### config.mk
export PLATFORM = asap7
export DESIGN_NAME = cpu_run_monitor_flat
export DESIGN_NICKNAME = d
export VERILOG_FILES = /design/src/rtl/cpu_mon_pkg.sv /design/src/rtl/cpu_run_monitor_if.sv /design/src/rtl/go_edge_sync.sv /design/src/rtl/cpu_run_monitor.sv /design/src/flat_wrapper.sv
export SDC_FILE = /design/constraint.sdc
export NUM_CORES = 1
export LEC_CHECK = 0
export ABC_CLOCK_PERIOD_IN_PS = 320
export BUFFER_PORTS_ARGS = -buffer_cell BUFx2_ASAP7_75t_R
export CAP_MARGIN = 20
export CORE_MARGIN = 1
export CORE_UTILIZATION = 31
export CORNER = TC
export DETAILED_ROUTE_END_ITERATION = 8
export GPL_ROUTABILITY_DRIVEN = 0
export SLEW_MARGIN = 10
export SYNTH_ARGS = -nofsm -noshare
export SYNTH_HDL_FRONTEND = slang
export SYNTH_SLANG_ARGS = --single-unit
### constraint.sdc
# times in ps, capacitances in fF
create_clock -name clk -period 320 [get_ports clk]
set_input_delay 64 -clock clk [delete_from_list [all_inputs] [get_ports clk]]
set_output_delay 64 -clock clk [all_outputs]
set_load 1 [all_outputs]
### src/rtl/cpu_mon_pkg.sv
//==============================================================================
// Package    : cpu_mon_pkg
// Description: Shared types and constants for the CPU run monitor.
// Revision   : 1.0 - initial release
//==============================================================================
`default_nettype none

package cpu_mon_pkg;

    typedef enum logic [0:0] {
        MON_RUN  = 1'b0,
        MON_HALT = 1'b1
    } mon_state_t;

    localparam logic [1:0] CH_DISP  = 2'd0;
    localparam logic [1:0] CH_INSTR = 2'd1;
    localparam logic [1:0] CH_JMP   = 2'd2;
    localparam logic [1:0] CH_BR    = 2'd3;

    localparam logic [31:0] SHOW_CODE_DEFAULT = 32'h0000_0022;

endpackage

`default_nettype wire

### src/rtl/cpu_run_monitor_if.sv
//==============================================================================
// Interface  : cpu_run_monitor_if
// Description: CPU-side run-control and display bus of the run monitor.
// Revision   : 1.0 - initial release
//==============================================================================
`default_nettype none

interface cpu_run_monitor_if #(
    parameter int DATA_W = 32
);
    logic              syscall;
    logic [DATA_W-1:0] v0;
    logic [DATA_W-1:0] a0;
    logic              jmp;
    logic              branch;
    logic              clr;
    logic [1:0]        sel;
    logic              pc_enable;
    logic              halted;
    logic [DATA_W-1:0] disp_out;

    modport master (
        output syscall, v0, a0, jmp, branch, clr, sel,
        input  pc_enable, halted, disp_out
    );

    modport slave (
        input  syscall, v0, a0, jmp, branch, clr, sel,
        output pc_enable, halted, disp_out
    );
endinterface

`default_nettype wire

### src/rtl/go_edge_sync.sv
//==============================================================================
// Module     : go_edge_sync
// Description: Multi-flop synchroniser for the raw go button with a one-cycle
//              rising-edge pulse output.
// Revision   : 1.0 - initial release
//==============================================================================
`default_nettype none

module go_edge_sync #(
    parameter int SYNC_STG = 2
) (
    input  wire logic clk,
    input  wire logic rst,
    input  wire logic i_go,
    output logic      o_pulse
);
    logic [SYNC_STG-1:0] r_sync;
    logic                r_prev;

    always_ff @(posedge clk) begin
        if (rst) begin
            r_sync <= '0;
            r_prev <= 1'b0;
        end else begin
            r_sync <= {r_sync[SYNC_STG-2:0], i_go};
            r_prev <= r_sync[SYNC_STG-1];
        end
    end

    assign o_pulse = r_sync[SYNC_STG-1] & ~r_prev;

endmodule

`default_nettype wire

### src/rtl/cpu_run_monitor.sv
//==============================================================================
// Module     : cpu_run_monitor
// Description: Syscall run control (continue/halt-until-go), retire statistics
//              and display channel mux. MON_SATURATE_EN makes counters saturate.
// Revision   : 1.0 - initial release
//==============================================================================
`default_nettype none

module cpu_run_monitor
    import cpu_mon_pkg::*;
#(
    parameter int                DATA_W    = 32,
    parameter int                CNT_W     = 32,
    parameter logic [DATA_W-1:0] SHOW_CODE = DATA_W'(SHOW_CODE_DEFAULT),
    parameter int                SYNC_STG  = 2
) (
    input  wire logic           clk,
    input  wire logic           rst,
    input  wire logic           go,
    cpu_run_monitor_if.slave    bus
);
    mon_state_t        r_state;
    mon_state_t        w_state_nxt;
    logic              w_go_pulse;
    logic              w_show;
    logic              w_halt_req;
    logic              w_pc_enable;
    logic [DATA_W-1:0] r_disp;
    logic [CNT_W-1:0]  r_instr_cnt;
    logic [CNT_W-1:0]  r_jmp_cnt;
    logic [CNT_W-1:0]  r_br_cnt;

    function automatic logic [CNT_W-1:0] bump(input logic [CNT_W-1:0] v);
`ifdef MON_SATURATE_EN
        return (&v) ? v : v + 1'b1;
`else
        return v + 1'b1;
`endif
    endfunction

    go_edge_sync #(
        .SYNC_STG (SYNC_STG)
    ) u_go_sync (
        .clk     (clk),
        .rst     (rst),
        .i_go    (go),
        .o_pulse (w_go_pulse)
    );

    assign w_show     = (bus.v0 == SHOW_CODE);
    assign w_halt_req = bus.syscall && !w_show;

    always_ff @(posedge clk) begin
        if (rst) begin
            r_state <= MON_RUN;
        end else begin
            r_state <= w_state_nxt;
        end
    end

    // The resume cycle commits the halting syscall, so it retires exactly once.
    always_comb begin
        w_state_nxt = r_state;
        w_pc_enable = 1'b0;
        case (r_state)
            MON_RUN: begin
                w_pc_enable = !w_halt_req;
                if (w_halt_req) begin
                    w_state_nxt = MON_HALT;
                end
            end
            MON_HALT: begin
                w_pc_enable = w_go_pulse;
                if (w_go_pulse) begin
                    w_state_nxt = MON_RUN;
                end
            end
            default: begin
                w_state_nxt = MON_RUN;
            end
        endcase
    end

    // Clear wins over a same-cycle retire.
    always_ff @(posedge clk) begin
        if (rst || bus.clr) begin
            r_instr_cnt <= '0;
            r_jmp_cnt   <= '0;
            r_br_cnt    <= '0;
        end else if (w_pc_enable) begin
            r_instr_cnt <= bump(r_instr_cnt);
            if (bus.jmp) begin
                r_jmp_cnt <= bump(r_jmp_cnt);
            end
            if (bus.branch) begin
                r_br_cnt <= bump(r_br_cnt);
            end
        end
    end

    always_ff @(posedge clk) begin
        if (rst) begin
            r_disp <= '0;
        end else if (w_pc_enable && bus.syscall && w_show) begin
            r_disp <= bus.a0;
        end
    end

    always_comb begin
        bus.disp_out = r_disp;
        case (bus.sel)
            CH_DISP:  bus.disp_out = r_disp;
            CH_INSTR: bus.disp_out = DATA_W'(r_instr_cnt);
            CH_JMP:   bus.disp_out = DATA_W'(r_jmp_cnt);
            CH_BR:    bus.disp_out = DATA_W'(r_br_cnt);
            default:  bus.disp_out = r_disp;
        endcase
    end

    assign bus.pc_enable = w_pc_enable;
    assign bus.halted    = (r_state == MON_HALT);

endmodule

`default_nettype wire

### src/flat_wrapper.sv
// flat-port wrapper written by rule: the top's interface ports become plain ports
module cpu_run_monitor_flat import cpu_mon_pkg::*;
#(
    parameter int                DATA_W    = 32,
    parameter int                CNT_W     = 32,
    parameter logic [DATA_W-1:0] SHOW_CODE = DATA_W'(SHOW_CODE_DEFAULT),
    parameter int                SYNC_STG  = 2
)
  (clk, rst, go, bus_syscall, bus_v0, bus_a0, bus_jmp, bus_branch, bus_clr, bus_sel, bus_pc_enable, bus_halted, bus_disp_out);
  cpu_run_monitor_if #(.DATA_W(DATA_W)) bus_i ();
  input  wire logic clk;
  input  wire logic rst;
  input  wire logic go;
  input wire logic [$bits(bus_i.syscall)-1:0] bus_syscall;
  input wire logic [$bits(bus_i.v0)-1:0] bus_v0;
  input wire logic [$bits(bus_i.a0)-1:0] bus_a0;
  input wire logic [$bits(bus_i.jmp)-1:0] bus_jmp;
  input wire logic [$bits(bus_i.branch)-1:0] bus_branch;
  input wire logic [$bits(bus_i.clr)-1:0] bus_clr;
  input wire logic [$bits(bus_i.sel)-1:0] bus_sel;
  output wire logic [$bits(bus_i.pc_enable)-1:0] bus_pc_enable;
  output wire logic [$bits(bus_i.halted)-1:0] bus_halted;
  output wire logic [$bits(bus_i.disp_out)-1:0] bus_disp_out;
  assign bus_i.syscall = bus_syscall;
  assign bus_i.v0 = bus_v0;
  assign bus_i.a0 = bus_a0;
  assign bus_i.jmp = bus_jmp;
  assign bus_i.branch = bus_branch;
  assign bus_i.clr = bus_clr;
  assign bus_i.sel = bus_sel;
  assign bus_pc_enable = bus_i.pc_enable;
  assign bus_halted = bus_i.halted;
  assign bus_disp_out = bus_i.disp_out;
  cpu_run_monitor #(.DATA_W(DATA_W), .CNT_W(CNT_W), .SHOW_CODE(SHOW_CODE), .SYNC_STG(SYNC_STG)) u_core (.clk(clk), .rst(rst), .go(go), .bus(bus_i));
endmodule
==> flow_metrics.py, run 1 <==
metrics = {
    "placement": {
        "dpl-instance-area_um2": 142,
        "io_buffers": 106,
        "placed_cells": 1357,
        "dpl.hpwl_mm": 2.46,
    },
    "layout": {
        "design.final.nets": 1357,
        "finalCoreUtilization": 0.393,
        "fillers": 1945,
        "layout_commonest_cell": "BUFx3_ASAP7_75t_R",
        "most-common-layout-cells": "192 x BUFx3_ASAP7_75t_R, 130 x DFFHQNx1_ASAP7_75t_R, 109 x INVx1_ASAP7_75t_R",
        "finalInstanceArea_um2": 153,
        "antenna_cells": 0,
        "finalNonFillerCells": 1443,
        "drive_above_1_share": 0.409,
        "syn2layout_area_growth_pct": 25.5,
    },
    "timing": {
        "tightest_slew_ps": 112,
        "slew-limit-headroom": 0.651,
        "final-max-slew-violation-count": 0,
        "clock-skew-final_ps": 6.41,
        "number_of_endpoints_failing_setup_at_the_final_stage": 4,
        "final_min_period_over_clock_period": 1.04,
        "grt_setup_unrepaired": "true",
        "final_hold_viol_count": 0,
        "clock.fmax_mhz": 3010,
        "setup_slack_ps": -11.8,
        "min_period_ps": 332,
    },
    "floorplan": {
        "chipWidth_um": 21.9,
        "total_die_area_um2": 477,
        "start_util": 0.313,
        "top_level_ports": 107,
        "die-height_um": 21.9,
        "std_cell_rows": 73,
        "placeableCoreArea_um2": 391,
    },
    "worst_setup_path": {
        "r2r.worst_path.cells": 6,
        "worst_setup_path_startpoint": "u_core.r_br_cnt[4]",
        "cp_max_fo": 4,
        "worstReg2RegEnd": "u_core.r_br_cnt[30]",
        "r2r-start": "u_core.r_br_cnt[4]",
        "timing.critical_path.slowest_stage_cell": "OR5x1_ASAP7_75t_R",
        "critical_path.cell_chain": "OR5x1 > OR4x1 > OR3x2 > OR5x1 > OA211x2 > AO21x2",
        "worstSetupEndpoint": "u_core.r_br_cnt[30]",
        "critical-path-top-cell-by-count": "OR5x1_ASAP7_75t_R",
        "timing.critical_path.to_type": "flip-flop",
        "r2r_setup_slack_ps": -12,
        "timing.critical_path.slowest_cell_delay_ps": 56,
        "worstPathArrival_ps": 411,
        "worst_ep_required_time_ps": 399,
        "path_class": "reg -> reg",
        "critPathLaunchType": "flip-flop",
    },
    "yosys": {
        "seq_area_frac_synth": 0.315,
        "synth_fp_nets": 1119,
        "asr_flop_ratio_synth": 0,
        "netlist_area_um2": 122,
        "synthCells": 1046,
        "synth_warnings": 1,
        "avgSynthCellArea_um2": 0.117,
        "synth-seq-cells": 132,
        "synth_cell_types": 26,
        "synthFlopType": "DFFHQNx1_ASAP7_75t_R",
    },
    "run_status": {
        "outcome": "complete, but fails checks",
        "failed_checks": "negative setup slack",
    },
    "clocking": {
        "cts.sinks": 132,
        "htree_levels": 4,
        "cts_tree": "done",
        "ctsLongestPathBuffers": 2,
        "clock-root-buffer": "BUFx4_ASAP7_75t_R",
        "cts_buffers": 17,
        "clk_pin_slew_ps": 19,
        "clock_insertion_delay_at_the_later_pin_of_the_skew_report_ps": 86,
    },
    "hold_path": {
        "class_of_the_tightest_hold_or_removal_check": "in -> reg",
        "hold-path-cell-count": 2,
        "worstHoldStart": "bus_a0[6]",
    },
    "drt": {
        "drt_wl_total_mm": 3.29,
        "detail-route-antenna-nets": 0,
        "drt-wirelength-per-cell_um": 2.28,
        "initialDrtViolationCount": 287,
        "drc": 0,
        "drt_pre_antenna_iters": 4,
        "via_density_per_instance": 7.29,
        "routed-via-count": 10500,
    },
    "global_route": {
        "grt_pass1_vias": 9567,
        "globalRoute.totalOverflow": 0,
        "grt_max_degree": 69,
        "first_pass_grt_wire_length_mm": 5.00,
        "globalRouteTotalUtil": 0.0818,
    },
    "pwr": {
        "static-leakage-power_nw": 161,
        "vdd_ir_drop_max_mv": 3.17,
        "power.density_cell_area_nw_per_um2": 7590,
    },
    "run": {
        "cap_violations": 0,
    },
}
worst max-delay path, delay by kind of cell, from the launching register on:
kind | cells | cell delay [ps]
simple gates | 4 | 207
compound gates | 2 | 62
flops | 1 | 54
layer usage:
layer	vias up	wire, um	share of wire	track usage
M1	4202	-	-	-
M3	549	1660	0.50	0.170
M7	-	0	0	0
M6	0	0	0	0
M4	69	277	0.084	0.0241
M2	5693	1290	0.39	0.187
M5	0	56	0.017	0.0145
state kept, by name, indices dropped and copies added (netlist names):
signal / flops
u_core.bus.halted: 1
u_core.r_br_cnt: 32
u_core.r_disp: 32
u_core.r_instr_cnt: 32
u_core.r_jmp_cnt: 32
u_core.u_go_sync.r_prev: 1
u_core.u_go_sync.r_sync: 2
cell type report:
cell class / count / area, um2 / share of cell area
clock buffers: 21 / 4.16 / 0.0271
multi-input cells: 716 / 72.6 / 0.474
well taps: 146 / 4.26 / 0.0278
flip-flops and latches: 132 / 38.5 / 0.251
repair buffers: 303 / 27.2 / 0.177
clock inverters: 11 / 1.52 / 0.00989
inverters: 114 / 5.06 / 0.0330
worst min path at each step:
| stage | to | slack [ps] |
|---|---|---|
| after floorplan | u_core.u_go_sync.r_sync[1] | 49 |
| after global placement | u_core.u_go_sync.r_prev | 54 |
| after detailed placement | u_core.u_go_sync.r_prev | 55 |
| after CTS | u_core.r_disp[6] | 7 |
| after global routing | u_core.r_disp[7] | 2 |
| final | u_core.r_disp[6] | 8 |
cells in the mapped netlist, types with 22 or more instances:
library cell          instances  share of area
BUFx2_ASAP7_75t_R            83          0.050
AND4x1_ASAP7_75t_R           22          0.018
OA21x2_ASAP7_75t_R           22          0.018
AO21x1_ASAP7_75t_R          105          0.075
OA211x2_ASAP7_75t_R          98          0.094
AND2x2_ASAP7_75t_R           32          0.023
INVx1_ASAP7_75t_R           114          0.041
NAND2x1_ASAP7_75t_R          89          0.064
OAI21x1_ASAP7_75t_R          24          0.023
OR4x1_ASAP7_75t_R            59          0.049
OR5x1_ASAP7_75t_R            27          0.026
DFFHQNx1_ASAP7_75t_R        132           0.32
NOR2x1_ASAP7_75t_R           92          0.066
OR3x1_ASAP7_75t_R            59          0.042
through the flow:
step	hold slack (ps)	setup TNS (ps)	total power, W	worst slack [ps]
6_report	8.15	-18.2	0.00116	-11.8
5_1_grt	1.62	-216	0.00119	-15.8
4_1_cts	6.50	-70.0	0.00117	-15.5
3_5_place_dp	54.8	-3163	0.000652	-38.0
3_3_place_gp	54.3	-2957	0.000652	-34.6
2_1_floorplan	48.8	-101	0.000602	-27.6
repair_timing:
| action | CTS | global route |
|---|---|---|
| hold buffers | 1 | 0 |
| resized for setup | 22 | 16 |
| pin swaps | 11 | 25 |
| endpoints found under the setup margin | 22 | 43 |
| hold endpoints to repair | 1 | 0 |
| setup buffers | 29 | 31 |
where the power goes:
group          internal (W)  switching (W)  total [W]
clock              0.000289       0.000233   0.000521
sequential         0.000491    0.000000775   0.000492
combinational     0.0000674      0.0000835   0.000151
logic make-up (layout without fill, tap and decap cells):
kind of cell	Yosys count	after routing	share of synthesized area
and+or+nand+nor	437	437	0.336
buffers and inverters	198	449	0.0915
AOI/OAI and AO/OA	279	279	0.257
DFF	132	132	0.315
No activity file was read; power rests on OpenSTA's default activity.
==> run 2: changes to the inputs <==
--- a/config.mk
+++ b/config.mk
@@ -5,14 +5,17 @@
 export SDC_FILE = /design/constraint.sdc
 export NUM_CORES = 1
 export LEC_CHECK = 0
+export ABC_AREA = 1
 export ABC_CLOCK_PERIOD_IN_PS = 320
 export BUFFER_PORTS_ARGS = -buffer_cell BUFx2_ASAP7_75t_R
 export CAP_MARGIN = 20
 export CORE_MARGIN = 1
 export CORE_UTILIZATION = 31
 export CORNER = TC
+export CTS_BUF_LIST = BUFx8_ASAP7_75t_R BUFx16f_ASAP7_75t_R
 export DETAILED_ROUTE_END_ITERATION = 8
 export GPL_ROUTABILITY_DRIVEN = 0
+export SETUP_SLACK_MARGIN = 2.0
 export SLEW_MARGIN = 10
 export SYNTH_ARGS = -nofsm -noshare
 export SYNTH_HDL_FRONTEND = slang
==> flow_metrics.py, run 2 <==
metrics = {
    "yosys": {
        "combinational_family_with_the_most_area_after_synthesis": "simple AND/OR/NAND/NOR gates",
        "synthDominantCellAreaShare": 0.278,
        "post_synth_and_or_nand_nor_area_fraction": 0.355,
        "avgSynthCellArea_um2": 0.119,
        "asr_flop_ratio_synth": 0,
        "area_fraction_in_compound_gates_after_synthesis": 0.212,
        "synthFlopType": "DFFHQNx1_ASAP7_75t_R",
        "synth-seq-cells": 132,
        "synth_area_leaders": "DFFHQNx1_ASAP7_75t_R 28%, NAND2x1_ASAP7_75t_R 14%, NOR2x1_ASAP7_75t_R 9.9%",
        "seq_area_frac_synth": 0.278,
        "synth_warnings": 1,
        "synth_area_leader_cell": "DFFHQNx1_ASAP7_75t_R",
        "synthAdderAreaFrac": 0,
        "synth_fp_nets": 1241,
        "netlist_area_um2": 138,
        "synthCells": 1168,
        "synth_common_cells": "217 x NAND2x1_ASAP7_75t_R, 167 x INVx1_ASAP7_75t_R, 157 x NOR2x1_ASAP7_75t_R",
        "synth-xor-area-share": 0.0672,
        "synth_cell_types": 26,
        "post-synth-top-count-cell": "NAND2x1_ASAP7_75t_R",
    },
    "timing": {
        "final_min_period_over_clock_period": 0.985,
        "tightest_slew_ps": 145,
        "final_hold_viol_count": 0,
        "slew-limit-headroom": 0.546,
        "grt_setup_unrepaired": "true",
        "clock-skew-final_ps": 6.68,
        "setup_slack_ps": 4.85,
        "final-max-slew-violation-count": 0,
        "number_of_endpoints_failing_setup_at_the_final_stage": 0,
        "min_period_ps": 315,
        "clock.fmax_mhz": 3170,
    },
    "clocking": {
        "clock_insertion_delay_at_the_later_pin_of_the_skew_report_ps": 80,
        "cts.sinks": 132,
        "ctsLongestPathBuffers": 2,
        "clk_pin_slew_ps": 12,
        "clock-root-buffer": "BUFx8_ASAP7_75t_R",
        "htree_levels": 4,
        "cts_tree": "done",
        "cts_buffers": 17,
    },
    "layout": {
        "syn2layout_area_growth_pct": 17.4,
        "antenna_cells": 0,
        "most-common-layout-cells": "216 x NAND2x1_ASAP7_75t_R, 156 x NOR2x1_ASAP7_75t_R, 146 x INVx1_ASAP7_75t_R",
        "layout_commonest_cell": "NAND2x1_ASAP7_75t_R",
        "design.final.nets": 1402,
        "finalCoreUtilization": 0.371,
        "finalNonFillerCells": 1496,
        "drive_above_1_share": 0.298,
    },
    "pwr": {
        "vdd_ir_drop_max_mv": 4.97,
        "power.density_cell_area_nw_per_um2": 7850,
        "portion_of_total_power_attributed_to_combinational_logic": 0.085,
        "pwr-share-clk": 0.528,
        "p_int_w": 0.000945,
        "power.switching_fraction": 0.260,
        "static-leakage-power_nw": 151,
        "switchingPower_w": 0.000332,
        "power_frac_seq": 0.388,
    },
    "worst_setup_path": {
        "critPathLaunchType": "flip-flop",
        "cp_max_fo": 2,
        "worst_ep_required_time_ps": 256,
        "path_class": "reg -> out",
        "worstPathArrival_ps": 251,
        "timing.critical_path.to_type": "output pin",
    },
    "global_route": {
        "first_pass_grt_wire_length_mm": 5.03,
        "grt_max_degree": 37,
        "grt_util_m2": 0.180,
        "grt_pass1_vias": 9421,
        "globalRouteTotalUtil": 0.0753,
        "grt.m3_usage": 0.147,
        "grtUsagem4": 0.0242,
        "globalRoute.totalOverflow": 0,
        "busiest_layer": "M2",
    },
    "drt": {
        "drc": 0,
        "drt_pre_antenna_iters": 4,
        "drt-wirelength-per-cell_um": 2.21,
        "initialDrtViolationCount": 145,
        "drt_wl_total_mm": 3.30,
        "via_density_per_instance": 6.78,
        "routed-via-count": 10100,
        "detail-route-antenna-nets": 0,
    },
    "run_status": {
        "outcome": "finished, final reports clean",
    },
    "run": {
        "cap_violations": 0,
    },
    "floorplan": {
        "total_die_area_um2": 535,
        "start_util": 0.316,
        "placeableCoreArea_um2": 438,
        "die-height_um": 23.1,
        "chipWidth_um": 23.1,
        "std_cell_rows": 77,
        "top_level_ports": 107,
    },
    "placement": {
        "io_buffers": 106,
        "pre_cts_ws_ps": -5.19,
        "dpl.hpwl_mm": 2.58,
        "placed_cells": 1419,
    },
    "hold_path": {
        "class_of_the_tightest_hold_or_removal_check": "in -> reg",
    },
}
run 2: cell types whose count changed in the layout (fill, tap and decap cells not counted), moves of 32 or more:
cell / delta
OR3x1_ASAP7_75t_R: -56
OA211x2_ASAP7_75t_R: -98
AOI21x1_ASAP7_75t_R: +96
XOR2x2_ASAP7_75t_R: +58
AO221x1_ASAP7_75t_R: +32
BUFx3_ASAP7_75t_R: -116
OR4x1_ASAP7_75t_R: -59
NOR2x1_ASAP7_75t_R: +65
AO21x1_ASAP7_75t_R: -99
NAND2x1_ASAP7_75t_R: +127
INVx1_ASAP7_75t_R: +37
run 2: final timing paths:
| path | start | end | slack, ps | cells after the start |
|---|---|---|---|---|
| setup / recovery | u_core.r_br_cnt[12] | bus_disp_out[12] | 5 | 5 |
| hold / removal | go | u_core.u_go_sync.r_sync[0] | 19 | 4 |
| setup reg to reg | u_core.r_br_cnt[12] | u_core.r_br_cnt[26] | 13 | 13 |
| hold reg to reg | u_core.u_go_sync.r_sync[0] | u_core.u_go_sync.r_sync[1] | 51 | 1 |
run 2: through the flow:
step	power (W)	hold slack (ps)	instance area, um2	setup TNS (ps)
6_report	0.00128	19.4	163	0
3_5_place_dp	0.000616	49.6	151	-17.1
3_3_place_gp	0.000616	51.0	151	-3.40
4_1_cts	0.00128	13.8	161	0
5_1_grt	0.00130	15.9	163	-7.67
2_1_floorplan	0.000580	48.9	138	0
run 2: cell families (layout without fill, tap and decap cells):
| group | after synthesis | after routing |
|---|---|---|
| simple gates | 508 | 508 |
| xor+xnor | 58 | 58 |
| buf+inv | 223 | 397 |
| flops | 132 | 132 |
| compound gates | 247 | 247 |
run 2: power by group through the flow:
stage | Combinational [W] | Sequential, W | Clock, W
after CTS | 0.000108 | 0.000495 | 0.000678
final | 0.000108 | 0.000495 | 0.000673
after detailed placement | 0.000107 | 0.000509 | 0
after floorplan | 0.0000705 | 0.000509 | 0
after global placement | 0.000107 | 0.000509 | 0
after global routing | 0.000113 | 0.000494 | 0.000696
run 2: final cells by class:
class	instances	area (um2)
clock inverter	13	1.36
sequential	132	38.5
multi-input combinational	813	88.0
timing repair buffer	195	16.5
fill	2095	275
tap	154	4.49
clock buffer	19	5.95
inverter	170	7.83
run 2: worst max-delay path: stages (launching register included):
cell	delay [ps]
DFFHQNx1_ASAP7_75t_R	55
INVx1_ASAP7_75t_R	15
BUFx3_ASAP7_75t_R	22
AO22x1_ASAP7_75t_R	26
AO221x1_ASAP7_75t_R	33
BUFx3_ASAP7_75t_R	20
run 2: what timing repair did:
action | in CTS | in global routing
endpoints found under the hold margin | 1 | 0
gates resized for setup | 17 | 12
setup buffers | 32 | 12
setup endpoints to repair | 28 | 19
hold buffers | 1 | 0
run 2: layer usage:
metal	wire length, um	vias to the layer above
M1	-	4054
M7	0	-
M2	1380	5548
M4	300	63
M6	0	0
M3	1570	479
M5	53	0
==> run 3: changes to the inputs <==
--- a/config.mk
+++ b/config.mk
@@ -10,7 +10,7 @@
 export BUFFER_PORTS_ARGS = -buffer_cell BUFx2_ASAP7_75t_R
 export CAP_MARGIN = 20
 export CORE_MARGIN = 1
-export CORE_UTILIZATION = 31
+export CORE_UTILIZATION = 32
 export CORNER = TC
 export CTS_BUF_LIST = BUFx8_ASAP7_75t_R BUFx16f_ASAP7_75t_R
 export DETAILED_ROUTE_END_ITERATION = 8
==> flow_metrics.py, run 3 (synthesized netlist as in run 2, its figures left out) <==
metrics = {
    "layout": {
        "antenna_cells": 0,
        "fillers": 2052,
        "drive_above_1_share": 0.295,
        "syn2layout_area_growth_pct": 17.6,
        "multi_input_area_um2": 88.0,
        "design.final.nets": 1401,
        "most-common-layout-cells": "217 x NAND2x1_ASAP7_75t_R, 156 x NOR2x1_ASAP7_75t_R, 148 x INVx1_ASAP7_75t_R",
        "finalInstanceArea_um2": 163,
        "area_occupied_by_registers_um2": 38.5,
        "finalNonFillerCells": 1493,
        "layout_commonest_cell": "NAND2x1_ASAP7_75t_R",
    },
    "worst_setup_path": {
        "timing.critical_path.to_type": "output pin",
        "worstPathArrival_ps": 246,
        "critPathLaunchType": "flip-flop",
        "timing.critical_path.slowest_cell_delay_ps": 59,
        "worstSetupEndpoint": "bus_disp_out[9]",
        "cp.depth": 4,
        "worst_ep_required_time_ps": 256,
        "r2r.worst_path.cells": 8,
        "cpLargestDelayFamily": "compound AO/OA/AOI/OAI gates",
        "worst_setup_path_startpoint": "u_core.r_br_cnt[9]",
        "timing.critical_path.slowest_stage_cell": "DFFHQNx1_ASAP7_75t_R",
        "r2r_setup_slack_ps": 21,
        "worstReg2RegEnd": "u_core.r_br_cnt[31]",
        "r2r-start": "u_core.r_br_cnt[1]",
        "critical_path.n_buffers_inverters": 2,
        "critical_path.cell_chain": "INVx2 > AO22x1 > AO221x1 > BUFx2",
        "path_class": "reg -> out",
        "cp_max_fo": 4,
    },
    "run_status": {
        "outcome": "finished, final reports clean",
    },
    "timing": {
        "accumulated_negative_setup_slack_ps": 0,
        "slew-limit-headroom": 0.556,
        "setup_slack_ps": 9.75,
        "grt_setup_unrepaired": "false",
        "min_period_ps": 310,
        "clock-skew-final_ps": 6.75,
        "final_min_period_over_clock_period": 0.970,
        "number_of_endpoints_failing_setup_at_the_final_stage": 0,
        "tightest_slew_ps": 142,
        "final-max-slew-violation-count": 0,
        "hold-worst-slack_ps": 18.4,
        "final_hold_viol_count": 0,
        "clock.fmax_mhz": 3220,
    },
    "floorplan": {
        "die-height_um": 22.8,
        "placeableCoreArea_um2": 426,
        "std_cell_rows": 76,
        "total_die_area_um2": 520,
        "top_level_ports": 107,
        "start_util": 0.325,
        "chipWidth_um": 22.8,
    },
    "drt": {
        "drt_wl_total_mm": 3.28,
        "drc": 0,
        "routed-via-count": 10200,
        "detail-route-antenna-nets": 0,
        "drt-wirelength-per-cell_um": 2.20,
        "initialDrtViolationCount": 196,
        "drt_pre_antenna_iters": 4,
        "via_density_per_instance": 6.82,
    },
    "clocking": {
        "cts.sinks": 132,
        "cts_buffers": 17,
        "ctsLongestPathBuffers": 2,
        "clock_insertion_delay_at_the_later_pin_of_the_skew_report_ps": 81,
        "htree_levels": 4,
        "cts_tree": "done",
        "clock-root-buffer": "BUFx8_ASAP7_75t_R",
        "clk_pin_slew_ps": 13,
    },
    "placement": {
        "placed_cells": 1419,
        "pre_cts_ws_ps": 9.17,
        "io_buffers": 106,
        "dpl-instance-area_um2": 151,
        "dpl.hpwl_mm": 2.55,
    },
    "global_route": {
        "grt_pass1_vias": 9457,
        "grt_max_degree": 39,
        "globalRouteTotalUtil": 0.0765,
        "globalRoute.totalOverflow": 0,
        "first_pass_grt_wire_length_mm": 5.07,
    },
    "pwr": {
        "power.density_cell_area_nw_per_um2": 7870,
        "vdd_ir_drop_max_mv": 4.42,
        "static-leakage-power_nw": 151,
    },
    "run": {
        "cap_violations": 0,
    },
    "hold_path": {
        "class_of_the_tightest_hold_or_removal_check": "in -> reg",
    },
}
run 3: layout make-up:
class                           count  share of cell area
Clock inverter                     13             0.00958
Multi-Input combinational cell    813               0.540
Clock buffer                       19              0.0365
Timing Repair Buffer              194               0.102
Inverter                          170              0.0479
Sequential cell                   132               0.236
Tap cell                          152              0.0272
run 3: report_power, final:
group | total, W | leakage (nW) | switching [W] | internal, W
Sequential | 0.000495 | 28.9 | 0.00000116 | 0.000494
Combinational | 0.000112 | 111 | 0.0000724 | 0.0000396
Clock | 0.000675 | 10.8 | 0.000260 | 0.000414
run 3: worst min path at each step:
stage	startpoint	end	slack, ps	depth (start not counted)
6_report	go	u_core.u_go_sync.r_sync[0]	18	4
5_1_grt	go	u_core.u_go_sync.r_sync[0]	17	4
4_1_cts	go	u_core.u_go_sync.r_sync[0]	14	4
3_5_place_dp	u_core.u_go_sync.r_sync[0]	u_core.u_go_sync.r_sync[1]	50	1
3_3_place_gp	u_core.u_go_sync.r_sync[0]	u_core.u_go_sync.r_sync[1]	50	1
2_1_floorplan	u_core.u_go_sync.r_sync[0]	u_core.u_go_sync.r_sync[1]	49	1
run 3: timing repair:
item / in CTS / in global routing
cloned: 0 / 1
setup buffers: 28 / 12
endpoints found under the hold margin: 1 / 0
hold buffers: 1 / 0
setup endpoints to repair: 26 / 15
resized for setup: 13 / 11
run 3: stage by stage:
stage,util,total power [W]
4_1_cts,0.380,0.00129
6_report,0.383,0.00128
3_5_place_dp,0.356,0.000620
5_1_grt,0.383,0.00131
2_1_floorplan,-,0.000580
3_3_place_gp,0.356,0.000619
run 3: layer usage:
layer	up-vias	share of wire	routed length, um	GRT usage
M1	4052	-	-	-
M2	5561	0.44	1440	0.189
M3	503	0.46	1510	0.144
M4	67	0.086	282	0.0249
M5	0	0.018	58	0.0149
M6	0	0	0	0
M7	-	0	0	0
run 3: worst reg2reg max path: cells and delay by family (launching register included):
family / cells / stage delay (ps)
buffers and inverters: 1 / 27
AOI/OAI and AO/OA: 3 / 43
and+or+nand+nor: 4 / 143
DFF: 1 / 68
